<file path="src/rtl/cache_fill_fsm.sv">
// Cache miss fill controller: fetches one aligned block from pipelined memory and
// steers the returned words into the data array, then strobes the tag array.
module cache_fill_fsm #(
  parameter int WORDS_PER_BLOCK = 8,
  parameter int MEM_LATENCY     = 4,
  parameter int ADDR_W          = 16
) (
  input  logic                               clk,
  input  logic                               rst,
  input  logic                               miss_detected,
  input  logic [ADDR_W-1:0]                  miss_address,
  input  logic                               memory_data_valid,
  output logic                               fsm_busy,
  output logic                               mem_read_en,
  output logic [ADDR_W-1:0]                  memory_address,
  output logic                               write_data_array,
  output logic [$clog2(WORDS_PER_BLOCK)-1:0] word_sel,
  output logic                               write_tag_array,
  output logic                               fill_done
);

  localparam int WSEL_W = $clog2(WORDS_PER_BLOCK);
  localparam int OFF_W  = WSEL_W + 1;  // byte offset bits within a block of 16-bit words
  localparam logic [WSEL_W-1:0] LAST = WSEL_W'(WORDS_PER_BLOCK - 1);

  if (WORDS_PER_BLOCK < 2 || (1 << WSEL_W) != WORDS_PER_BLOCK || MEM_LATENCY < 1) begin : g_param_chk
    $error("cache_fill_fsm: WORDS_PER_BLOCK must be a power of two >= 2 and MEM_LATENCY >= 1");
  end

  typedef enum logic {IDLE, FILL} state_t;

  state_t                   state;
  logic [ADDR_W-OFF_W-1:0]  base;
  logic [WSEL_W:0]          issue_cnt;  // MSB set means all words issued
  logic [WSEL_W-1:0]        recv_cnt;

  always_ff @(posedge clk or negedge rst) begin
    if (!rst) begin
      state     <= IDLE;
      base      <= '0;
      issue_cnt <= '0;
      recv_cnt  <= '0;
    end else begin
      case (state)
        IDLE: begin
          if (miss_detected) begin
            base      <= miss_address[ADDR_W-1:OFF_W];
            issue_cnt <= '0;
            recv_cnt  <= '0;
            state     <= FILL;
          end
        end
        FILL: begin
          if (!issue_cnt[WSEL_W]) issue_cnt <= issue_cnt + 1'b1;
          if (memory_data_valid) begin
            recv_cnt <= recv_cnt + 1'b1;
            if (recv_cnt == LAST) state <= IDLE;
          end
        end
        default: state <= IDLE;
      endcase
    end
  end

  // Outputs are pure decode of state/counters; memory_data_valid is the only input
  // that reaches them, and only while filling.
  logic fill;
  assign fill             = (state == FILL);
  assign fsm_busy         = fill;
  assign mem_read_en      = fill & ~issue_cnt[WSEL_W];
  assign memory_address   = mem_read_en ? {base, issue_cnt[WSEL_W-1:0], 1'b0} : '0;
  assign write_data_array = fill & memory_data_valid;
  assign word_sel         = fill ? recv_cnt : '0;
  assign write_tag_array  = write_data_array & (recv_cnt == LAST);
  assign fill_done        = write_tag_array;

endmodule
</file>
<file path="config.mk">
export PLATFORM = asap7
export DESIGN_NAME = cache_fill_fsm
export DESIGN_NICKNAME = d
export VERILOG_FILES = /design/src/rtl/cache_fill_fsm.sv
export SDC_FILE = /design/constraint.sdc
export NUM_CORES = 1
export LEC_CHECK = 0
export BUFFER_PORTS_ARGS = -buffer_cell BUFx2_ASAP7_75t_R
export CORE_MARGIN = 2
export CORE_UTILIZATION = 45
export CORNER = TC
export DETAILED_ROUTE_END_ITERATION = 7
export PLACE_DENSITY_LB_ADDON = 0.3
export SLEW_MARGIN = 20
export SYNTH_ARGS = -nofsm -noshare
export SYNTH_HDL_FRONTEND = slang
export SYNTH_SLANG_ARGS = --single-unit
</file>
<file path="constraint.sdc">
# times in ps, capacitances in fF
create_clock -name clk -period 250 [get_ports clk]
set_input_delay 25 -clock clk [delete_from_list [all_inputs] [get_ports clk]]
set_output_delay 25 -clock clk [all_outputs]
set_load 1 [all_outputs]
</file>
# After elaboration in Yosys (flattened, before gate mapping)

Index checks and enable logic that the tools add are counted.

Bitwise operators: 5
$add $sub $neg: 2
Reductions and logical operators: 3
Equal/unequal tests: 4
Muxes and demuxes: 12

Operators by type and width:

| kind                                         | count |
|---|---|
| 2-to-1 mux 16 bit                            | 1 |
| 2-to-1 mux 3 bit                             | 3 |
| 2-to-1 mux 4 bit                             | 2 |
| case mux 4 bit (2 select lines)              | 1 |
| inequality test 2 bit, second input constant | 3 |
| case mux 3 bit (2 select lines)              | 1 |
| AND reduction 2 bit                          | 3 |
| adder 4 x 1 -> 4 bit, second input constant  | 1 |
| adder 3 x 1 -> 3 bit, second input constant  | 1 |
| AND 1 bit                                    | 3 |
| equality test 3 bit, second input constant   | 1 |
| 2-to-1 mux 1 bit                             | 3 |
| inverter 1 bit                               | 2 |
| case mux 1 bit (2 select lines)              | 1 |

Register bits after elaboration: 20
Bits of input ports: 20
Word-level logic and storage cells: 31
Output and inout port bits: 24

# Depth between registers and ports, before layout

Gate-level depths: netlist of the first run.

Depth after elaboration: 4
Mapped depth: 5
Mapped depth without buffers: 3

# Worst setup path after synthesis of the first run

Ideal clock, no wire load.

Path kind: register to output
Start point: reg state (netlist: fsm_busy)
End point: out write_tag_array
Data required time: 225.0 ps
Path slack: 48.2 ps
Path buffers: 2
Data arrival time: 176.8 ps
Cell stages (with the launch flop): 5
Cell sequence: DFFASRHQNx1 > BUFx6f > OR5x1 > INVx1 > BUFx2

Word-level cells in the longest chain between the ends: 2

Ends and longest elaborated chain:

| item                   | line | source |
|---|---|---|
| start, declared        | 32   | `state_t state;` |
| start signal, assigned | 39   | `state <= IDLE;` |
| start signal, assigned | 50   | `state <= FILL;` |
| start signal, assigned | 57   | `if (recv_cnt == LAST) state <= IDLE;` |
| AND 1 bit              | 72   | `assign write_data_array = fill & memory_data_valid;` |
| AND 1 bit              | 74   | `assign write_tag_array = write_data_array & (recv_cnt == LAST);` |
| end, declared          | 18   | `output logic write_tag_array,` |

No other way between the ends.

# Worst setup path in the final report of the first run

Start point: reg state (netlist: fsm_busy)
End point: out fill_done

Word-level cells in the longest chain between the ends: 2

Ends and longest elaborated chain:

| item          | line | source |
|---|---|---|
| AND 1 bit     | 72   |  |
| AND 1 bit     | 74   |  |
| end, declared | 19   | `output logic fill_done` |

No other way between the ends.

==> summary.md, run 1 <==
| Metric | Value |
|---|---|
| Worst Setup Start Kind | flip-flop |
| Io pins | 44 |
| Htree depth | 1 |
| Die area | 99.28 um^2 |
| Status | finished, violations left |
| RSZ-0062 raised after global routing | yes |
| Dominant synthesized flop cell | DFFASRHQNx1 |
| Vias in the first global route | 1,235 |
| Critical Path Fanout Max | 3 |
| Slew HR | 73.30% |
| Clock Tree Buf Depth | 2 |
| Fmax achieved | 3981 MHz |
| Starting density of the core | 47.97% |
| DP Wirelength | 268.2 um |
| Post-synthesis sequential area ratio | 47.36% |
| CP Cell Sequence | BUFx3 > OR5x1 > INVx1 > BUFx2 |
| Site row count | 21 |
| Pwr Density | 26,110 nW/um^2 |
| Area fraction of the dominant cell type after synthesis | 47.36% |
| Synth top area cells | DFFASRHQNx1 (47%), NOR2x1 (18%), AO21x1 (8.7%) |
| Worst EP required | 225 ps |
| Largest stage delay, worst path | 70 ps |
| Worst R2R Start | fsm_busy |
| Gr ovfl total | 0 |
| Post-route cell area | 22.23 um^2 |
| GRT Util Overall | 4.459% |
| Area growth syn-to-layout | 38.89% |
| CTS Root Cell | BUFx2 |
| Final ANT Viol Nets | 0 |
| Setup TNS | -2.215 ps |
| Max Slew Vio Count | 0 |
| Port Buffer Count | 38 |
| Final std cells w/o fill | 231 |
| First-pass GRT wire length | 579 um |
| Worst-skew pair later-pin latency | 46 ps |
| Failing checks | setup timing |
| Critical path arrival | 226 ps |
| FF-to-FF End | base[0] |
| Ys async rst share | 100.0% |
| Fin util | 66.62% |
| Pin count of the biggest net entering global routing | 25 |
| Crit path max-delay family | flip-flops |
| Share of layout cells above drive strength 1 | 40.21% |
| Hold Worst Slack | 8.636 ps |
| Worst Setup Slack, final | -1.197 ps |
| Maximum VDD drop | 14.69 mV |
| CP Capture Type | output pin |
| Netlist Area Pre-Place | 16.01 um^2 |
| Max-Cap Viols | 0 |
| Synth area leader | DFFASRHQNx1 |
| Final GP Congestion | 0.5024 |
| Crit share post-route | 100.5% |
| N_diodes | 0 |
| DR WL/cell | 1.537 um |
| Yosys warnings | 1 |
| Vias per inst | 5.221 |
| Clock sink total | 20 |
| Reg clk slew, reported paths | 34 ps |
| R2R cell count | 5 |
| DRT Pass-1 Iters | 2 |
| Reg2reg setup slack | 40 ps |
| Clock period minus final worst setup slack | 251.2 ps |
| Placed cell area | 20.28 um^2 |
| Synth Instances | 112 |
| Routed via count | 1,206 |
| Critical path type | flip-flop to output pin |
| Nets | 210 |
| Core area | 33.37 um^2 |
| TritonCTS clock tree | built |
| Tightest Pin Transition | 85.43 ps |
| DRT iter0 DRCs | 52 |
| LEAKAGE | 14.66 nW |
| Most common cell in the netlist | NOR2x1 |
| CTS Buf Count | 3 |
| Die width | 9.964 um |
| DRC Markers | 0 |
| Placed cells | 207 |
| Final setup fails | 2 |
| Final hold vios | 0 |
| Total power | 0.5806 mW |
| Hold Crit Class | primary input to asynchronous set/reset pin |
| Routed wire length | 355 um |
| Syn avg cell area | 0.1429 um^2 |
| Layout Skew | 3.826 ps |
| Synth cell count leaders | NOR2x1 (33), DFFASRHQNx1 (20), AO21x1 (16), INVx1 (9) |
| Die height | 9.964 um |
| Buffers & Inverters on Critical Path | 3 |
| Synth Register Bits | 20 |
| Count of cell types in the netlist | 25 |
| Setup WS pre-CTS | 31.45 ps |
| Critical path's slowest cell | DFFASRHQNx1 |
worst max-delay path by stage:
| stage | startpoint | end | slack [ps] | cells past startpoint |
|---|---|---|---|---|
| floorplan | fsm_busy | write_tag_array | 48 | 4 |
| CTS | fsm_busy | write_tag_array | -2 | 4 |
| global route | fsm_busy | fill_done | -13 | 4 |
| global placement | fsm_busy | memory_address[1] | 34 | 5 |
| detailed placement | fsm_busy | memory_address[8] | 31 | 5 |
| finish | fsm_busy | fill_done | -1 | 4 |
power by group:
group / switching, mW / leakage (nW) / internal [mW] / total (mW)
Sequential: 0.0506 / 3.55 / 0.167 / 0.217
Combinational: 0.144 / 10.7 / 0.166 / 0.310
Clock: 0.0281 / 0.443 / 0.0258 / 0.0538
Total: 0.223 / 14.7 / 0.358 / 0.581
repair_timing:
| item | 4_1_cts | 5_1_grt |
|---|---|---|
| hold endpoints to repair | 32 | 1 |
| gates resized for setup | 0 | 3 |
| hold buffers | 16 | 1 |
| setup buffers | 3 | 0 |
| setup endpoints to repair | 19 | 17 |
| pin swaps | 1 | 0 |
worst register-to-register path, delay by kind of cell, from the launching register on:
family | cells | stage delay (ps)
flip-flops | 1 | 70
AND/OR/NAND/NOR | 2 | 56
buffers and inverters | 2 | 48
AO/OA/AOI/OAI | 1 | 19
kinds of logic (layout without fill, tap and decap cells):
kind of cell              Yosys count  after routing  synth area share [%]
AOI/OAI and AO/OA                  27             27                 17.85
DFF                                20             20                 47.36
xor gates and xnor gates            1              1                 1.002
other                               2             21                0.5464
and+or+nand+nor                    44             44                 24.77
buffers and inverters              18             76                 8.470
registers in the layout, summed over array words and instances, names as in the netlist:
signal	cells
recv_cnt	3
issue_cnt	4
fsm_busy	1
base	12
layout by cell type (no fill, tap or decap):
master       instances
BUFx2               58
NOR2x1              33
DFFASRHQNx1         20
TIEHIx1             20
AO21x1              16
INVx1                9
BUFx3                6
AO32x1               4
NAND2x1              3
OA21x2               3
AND2x2               2
OR4x1                2
OAI21x1              2
INVx2                1
AND3x1               1
OR5x1                1
AND2x4               1
XOR2x2               1
OR3x1                1
AO31x2               1
OA31x2               1
TIELOx1              1
BUFx8                1
BUFx6f               1
metal layers:
| metal | routed length, um | GRT usage (%) | share of wire, % | vias up |
|---|---|---|---|---|
| M5 | 26 | 2.277 | 7.3 | 0 |
| M4 | 36 | 2.117 | 10 | 21 |
| M1 | - | - | - | 494 |
| M2 | 127 | 8.963 | 36 | 615 |
| M3 | 164 | 8.557 | 46 | 76 |
| M7 | 0 | 0 | 0 | - |
| M6 | 0 | 0 | 0 | 0 |
final cells by class:
cell class | count | area (um^2)
Fill cell | 188 | 11.14
Sequential cell | 20 | 7.582
Multi-Input combinational cell | 72 | 6.984
Timing Repair Buffer | 62 | 4.680
Tap cell | 42 | 1.225
Tie cell | 21 | 0.9185
Inverter | 10 | 0.4520
Clock buffer | 4 | 0.3937
Power figures use the tool's default switching activity.
==> inputs of run 2 (changes only) <==
--- a/config.mk
+++ b/config.mk
@@ -10,6 +10,7 @@
 export CORE_UTILIZATION = 45
 export CORNER = TC
 export DETAILED_ROUTE_END_ITERATION = 7
+export GPL_TIMING_DRIVEN = 0
 export PLACE_DENSITY_LB_ADDON = 0.3
 export SLEW_MARGIN = 20
 export SYNTH_ARGS = -nofsm -noshare
==> run 2 against run 1 <==
Against the previous run:
- the run still ends with setup timing unresolved
- cell count up 3.9%
- flip-flop and latch count unchanged
- routed wire length up 9.9%
- final area up 8.7%
- clock power up 1%
- clock-buffer cell count unchanged
- critical path depth unchanged
- critical path type unchanged
==> summary.md, run 2 (synthesis results as in run 1) <==
| Metric | Value |
|---|---|
| Maximum VDD drop | 17.59 mV (+20%) |
| Routed via count | 1,302 (+8.0%) |
| Worst Setup Start Kind | flip-flop |
| # fillers | 166 (-12%) |
| Slew HR | 80.68% (+7.4 points) |
| Most common cell after layout, fill and taps aside | BUFx2 |
| CTS Buf Count | 3 (unchanged) |
| Worst-skew pair later-pin latency | 46 ps (about the same) |
| Vias per inst | 5.425 (+3.9%) |
| Vias in the first global route | 1,199 (-2.9%) |
| DRT Pass-1 Iters | 2 (unchanged) |
| Final hold vios | 0 (unchanged) |
| Fmax achieved | 3728 MHz (-6.4%) |
| Placed cells | 211 (+1.9%) |
| Total power | 0.6558 mW (+13%) |
| Largest regs | base (12), issue_cnt (4), recv_cnt (3) |
| Die area | 99.28 um^2 (unchanged) |
| Clock period minus final worst setup slack | 268.3 ps (+17.07 ps) |
| Max reg flops | 12 (unchanged) |
| Area growth syn-to-layout | 50.91% |
| Hold Crit Class | primary input to asynchronous set/reset pin |
| GRT Util Overall | 4.628% (+0.17 points) |
| Status | finished, violations left |
| Clock Tree Buf Depth | 2 (unchanged) |
| Die height | 9.964 um (unchanged) |
| Layout Skew | 3.576 ps (-0.2506 ps) |
| TritonCTS clock tree | built |
| Tightest Pin Transition | 61.83 ps (-23.60 ps) |
| Final ANT Viol Nets | 0 (unchanged) |
| N_diodes | 0 (unchanged) |
| Commonest non-fill, non-tap cells in the layout | BUFx2 (43), NOR2x1 (27), BUFx3 (24) |
| CP Capture Type | output pin |
| Site row count | 21 (unchanged) |
| Setup WS pre-CTS | 14.46 ps (-16.98 ps) |
| Hold Worst Slack | 5.891 ps (-2.746 ps) |
| DR WL/cell | 1.625 um (+5.7%) |
| Final std cells w/o fill | 240 (+3.9%) |
| RSZ-0062 raised after global routing | yes |
| CTS Root Cell | BUFx2 |
| Reg clk slew, reported paths | 34 ps (about the same) |
| Io pins | 44 (unchanged) |
| Setup TNS | -27.11 ps (-24.90 ps) |
| DP Wirelength | 285.8 um (+6.6%) |
| Starting density of the core | 47.97% (unchanged) |
| Htree depth | 1 (unchanged) |
| Pwr Density | 27,140 nW/um^2 (+3.9%) |
| Share of layout cells above drive strength 1 | 46.97% (+6.8 points) |
| Fin util | 72.39% (+5.8 points) |
| Worst EP required | 225 ps (about the same) |
| Post-route cell area | 24.16 um^2 (+8.7%) |
| Clock sink total | 20 (unchanged) |
| Placed cell area | 20.83 um^2 (+2.7%) |
| Final GP Congestion | 0.5132 (+2.1%) |
| Largest Register | base |
| Routed wire length | 390 um (+9.9%) |
| Core area | 33.37 um^2 (unchanged) |
| DRC Markers | 0 (unchanged) |
| Max-Cap Viols | 0 (unchanged) |
| LEAKAGE | 18.66 nW (+27%) |
| Critical Path Fanout Max | 6 (+3) |
| Critical path type | flip-flop to output pin |
| Nets | 219 (+4.3%) |
| Die width | 9.964 um (unchanged) |
| Reg2reg setup slack | 29 ps (-11 ps) |
| Worst Setup Slack, final | -18.27 ps (-17.07 ps) |
| Port Buffer Count | 38 (unchanged) |
| Max Slew Vio Count | 0 (unchanged) |
| DRT iter0 DRCs | 18 (-65%) |
| First-pass GRT wire length | 591 um (+2.1%) |
| Final setup fails | 6 (+4) |
| Pin count of the biggest net entering global routing | 13 (-48%) |
| Critical path arrival | 243 ps (+17 ps) |
| Crit share post-route | 107.3% (+6.8 points) |
| Gr ovfl total | 0 (unchanged) |
| Failing checks | setup timing |
[run 2: cell types whose count changed in the layout (fill, tap and decap cells not counted), moves of 5 or more]
cell    change
BUFx2      -15
NOR2x1      -6
NOR2x2      +6
BUFx6f      +5
BUFx3      +18
[run 2: critical path, stage by stage, from the launching register on]
cell and delay, ps:
DFFASRHQNx1 87, OR5x1 58, INVx1 17, BUFx3 20, BUFx6f 15
[run 2: report_power, final]
| group | internal (mW) | leakage (nW) | switching, mW |
|---|---|---|---|
| Clock | 0.0258 | 0.443 | 0.0286 |
| Combinational | 0.213 | 14.7 | 0.167 |
| Sequential | 0.167 | 3.55 | 0.0544 |
[run 2: area by class of cell]
cell class	count	area (um^2)	share of cell area, %
Tap cell	42	1.225	5.069
Sequential cell	20	7.582	31.38
Inverter	10	0.4957	2.052
Multi-Input combinational cell	72	7.392	30.60
Buffer	8	1.021	4.224
Clock buffer	4	0.3937	1.629
Tie cell	21	0.9185	3.802
Timing Repair Buffer	63	5.132	21.24
[run 2: path summary, 6_finish.rpt]
path	cells after the start	start	to
min	3	rst	base[7]
max in group asynchronous	4	rst	issue_cnt[0]
min in group clk	3	miss_address[4]	base[0]
min reg2reg	2	base[6]	base[6]
max	4	recv_cnt[1]	write_tag_array
max reg2reg	6	fsm_busy	base[8]
[run 2: metal layers]
| metal | global-route usage [%] | vias to the layer above | routed length (um) |
|---|---|---|---|
| M7 | 0 | - | 0 |
| M5 | 2.981 | 0 | 34 |
| M4 | 2.239 | 28 | 37 |
| M2 | 9.137 | 673 | 133 |
| M6 | 0 | 0 | 0 |
| M3 | 8.526 | 89 | 184 |
| M1 | - | 512 | - |
[run 2: what timing repair did]
action	4_1_cts	5_1_grt
gates cloned	0	2
resized for setup	13	25
endpoints found under the hold margin	32	1
endpoints found under the setup margin	18	18
hold buffers	15	1
setup buffers	5	2
pin swaps	2	1
==> inputs of run 3 (changes only) <==
==> constraint.sdc (replaced) <==
# times in ps, capacitances in fF
create_clock -name clk -period 220 [get_ports clk]
set_input_delay 22 -clock clk [delete_from_list [all_inputs] [get_ports clk]]
set_output_delay 22 -clock clk [all_outputs]
set_load 1 [all_outputs]
==> run 3 against run 2 <==
Against the previous run:
- power rose by 14%
- the run still ends with setup timing unresolved
- hold slack improved by 0.84 ps
- clock-buffer cell count did not move
- sequential share of layout area fell by 0.24 points
- die area did not move
- critical path type unchanged
- final area rose by 0.78%
- highest routed layer unchanged
- register-to-register slack got worse by 27 ps
- worst setup slack got worse by 27 ps
- clock skew fell by 0.12 ps
- critical path depth rose by 1
==> summary.md, run 3 (synthesis results as in run 1) <==
| Metric | Value |
|---|---|
| Crit path from | fsm_busy |
| GRT Util Overall | 4.776% (+0.15 points) |
| Clock period minus final worst setup slack | 265.0 ps |
| Io pins | 44 (unchanged) |
| Largest Register | base |
| Critical path's slowest cell | DFFASRHQNx1 |
| CTS Root Cell | BUFx2 |
| Logic pwr share | 58.3% (+0.3 points) |
| Final std cells w/o fill | 239 (-0.42%) |
| Die area | 99.28 um^2 (unchanged) |
| Status | finished, violations left |
| Max-Cap Viols | 0 (unchanged) |
| Maximum VDD drop | 22.13 mV (+26%) |
| Gr ovfl total | 0 (unchanged) |
| Routed wire length | 384 um (-1.5%) |
| Net switching power | 0.2850 mW (+14%) |
| Layout Skew | 3.452 ps (-0.1240 ps) |
| Largest stage delay, worst path | 72 ps (-15 ps) |
| Most frequent CP cell | BUFx6f |
| Nets | 218 (-0.46%) |
| Final GP Congestion | 0.5132 (unchanged) |
| Worst-skew pair later-pin latency | 46 ps (about the same) |
| Slew HR | 72.71% (-8.0 points) |
| Starting density of the core | 47.97% (unchanged) |
| Critical path arrival | 243 ps (about the same) |
| First-pass GRT wire length | 611 um (+3.4%) |
| Largest regs | base (12), issue_cnt (4), recv_cnt (3) |
| Buffers & Inverters on Critical Path | 4 (+1) |
| Max reg flops | 12 (unchanged) |
| DP Wirelength | 285.8 um (unchanged) |
| Clock power share | 8.2% (about the same) |
| DRT iter0 DRCs | 10 (-8) |
| Reg2reg setup slack | 2 ps (-27 ps) |
| Site row count | 21 (unchanged) |
| Core area | 33.37 um^2 (unchanged) |
| Part of the power in registers | 33.5% (-0.2 points) |
| RSZ-0062 raised after global routing | yes |
| Pwr Density | 30,830 nW/um^2 (+14%) |
| Share of layout cells above drive strength 1 | 46.70% (-0.27 points) |
| LEAKAGE | 19.22 nW (+3.0%) |
| CTS Buf Count | 3 (unchanged) |
| CP Capture Type | output pin |
| Critical Path Fanout Max | 2 (-4) |
| Crit share post-route | 120.4% |
| Die height | 9.964 um (unchanged) |
| R2R cell count | 6 (unchanged) |
| Routed via count | 1,291 (-0.84%) |
| Critical Path Sink | write_tag_array |
| Vias per inst | 5.402 (-0.43%) |
| Port Buffer Count | 38 (unchanged) |
| Die width | 9.964 um (unchanged) |
| Crit path max-delay family | buffers and inverters |
| Worst EP required | 198 ps (-27 ps) |
| Critical path type | flip-flop to output pin |
| Pin count of the biggest net entering global routing | 21 (+8) |
| Worst R2R Start | fsm_busy |
| Switch share | 37.97% (-0.24 points) |
| Final setup fails | 22 (+16) |
| Fmax achieved | 3774 MHz |
| Vias in the first global route | 1,243 (+3.7%) |
| Setup WS pre-CTS | -12.54 ps (-27.00 ps) |
| Commonest non-fill, non-tap cells in the layout | BUFx2 (40), NOR2x1 (27), BUFx3 (23) |
| Htree depth | 1 (unchanged) |
| Placed cells | 211 (unchanged) |
| DRT Pass-1 Iters | 3 (+1) |
| Failing checks | setup timing |
| DR WL/cell | 1.607 um (-1.1%) |
| Area growth syn-to-layout | 52.09% |
| Max Slew Vio Count | 0 (unchanged) |
| Worst Setup Slack, final | -44.97 ps (-26.70 ps) |
| Final hold vios | 0 (unchanged) |
| Clock sink total | 20 (unchanged) |
| Internal | 0.4656 mW (+15%) |
| Worst Setup Start Kind | flip-flop |
| Most common cell after layout, fill and taps aside | BUFx2 |
| CP Cell Sequence | BUFx6f > OR5x1 > INVx1 > BUFx3 > BUFx6f |
| Final ANT Viol Nets | 0 (unchanged) |
| N_diodes | 0 (unchanged) |
| DRC Markers | 0 (unchanged) |
| Reg clk slew, reported paths | 34 ps (about the same) |
| Clock Tree Buf Depth | 2 (unchanged) |
| CP Depth | 5 (+1) |
| TritonCTS clock tree | built |
| # fillers | 171 (+3.0%) |
| Tightest Pin Transition | 87.31 ps (+25.49 ps) |
| Hold Crit Class | primary input to flip-flop |
| FF-to-FF End | base[8] |
run 3: power by group through the flow:
stage	Clock, mW	Combinational [mW]	Sequential [mW]
final	0.0617	0.438	0.251
after global routing	0.0661	0.460	0.256
after detailed placement	0	0.345	0.253
after floorplan	0	0.253	0.247
after CTS	0.0625	0.422	0.246
after global placement	0	0.339	0.251
run 3: repair_timing:
item                                    in CTS  in global routing
setup buffers                                6                  1
pin swaps                                    3                  2
endpoints found under the setup margin      20                 33
gates cloned                                 2                  0
gates resized for setup                     35                  9
hold buffers                                14                  1
hold endpoints to repair                    32                  1
run 3: metal layers:
metal / up-vias / routed length, um / GRT usage [%]
M1: 510 / - / -
M2: 679 / 135 / 9.317
M5: 0 / 31 / 2.774
M4: 28 / 34 / 2.117
M6: 0 / 0 / 0
M3: 74 / 182 / 9.268
M7: - / 0 / 0
run 3: layout make-up:
type / instances / area [um^2] / area share, %
Tie cell: 21 / 0.9185 / 3.772
Tap cell: 42 / 1.225 / 5.030
Timing Repair Buffer: 62 / 5.263 / 21.62
Clock buffer: 4 / 0.3937 / 1.617
Multi-Input combinational cell: 72 / 7.450 / 30.60
Buffer: 8 / 1.021 / 4.192
Inverter: 10 / 0.4957 / 2.036
Sequential cell: 20 / 7.582 / 31.14
run 3: worst min-delay path, delay by kind of cell:
family          cells  cell delay, ps
buf+inv             2              32
compound gates      1              19
run 3: stage by stage:
step | area [um^2] | TNS [ps] | total power, mW | hold WS [ps] | utilization (%)
floorplan | 16.84 | 0 | 0.5002 | 0.8373 | -
global placement | 20.83 | -91.43 | 0.5903 | 37.66 | 62.43
detailed placement | 20.83 | -107.1 | 0.5978 | 37.93 | 62.43
CTS | 23.71 | -499.5 | 0.7307 | 0.5709 | 71.04
global route | 24.35 | -781.0 | 0.7813 | 3.860 | 72.96
finish | 24.35 | -554.1 | 0.7507 | 6.731 | 72.96
run 3: worst min path at each step:
| stage | cells after the start | end | from | slack, ps |
|---|---|---|---|---|
| after global placement | 1 | base[0] | rst | 38 |
| after detailed placement | 1 | base[0] | rst | 38 |
| final | 3 | base[0] | miss_address[4] | 7 |
| after global routing | 3 | base[0] | miss_address[4] | 4 |
| after CTS | 3 | issue_cnt[0] | miss_detected | 0.6 |
| after floorplan | 0 | base[0] | rst | 0.8 |
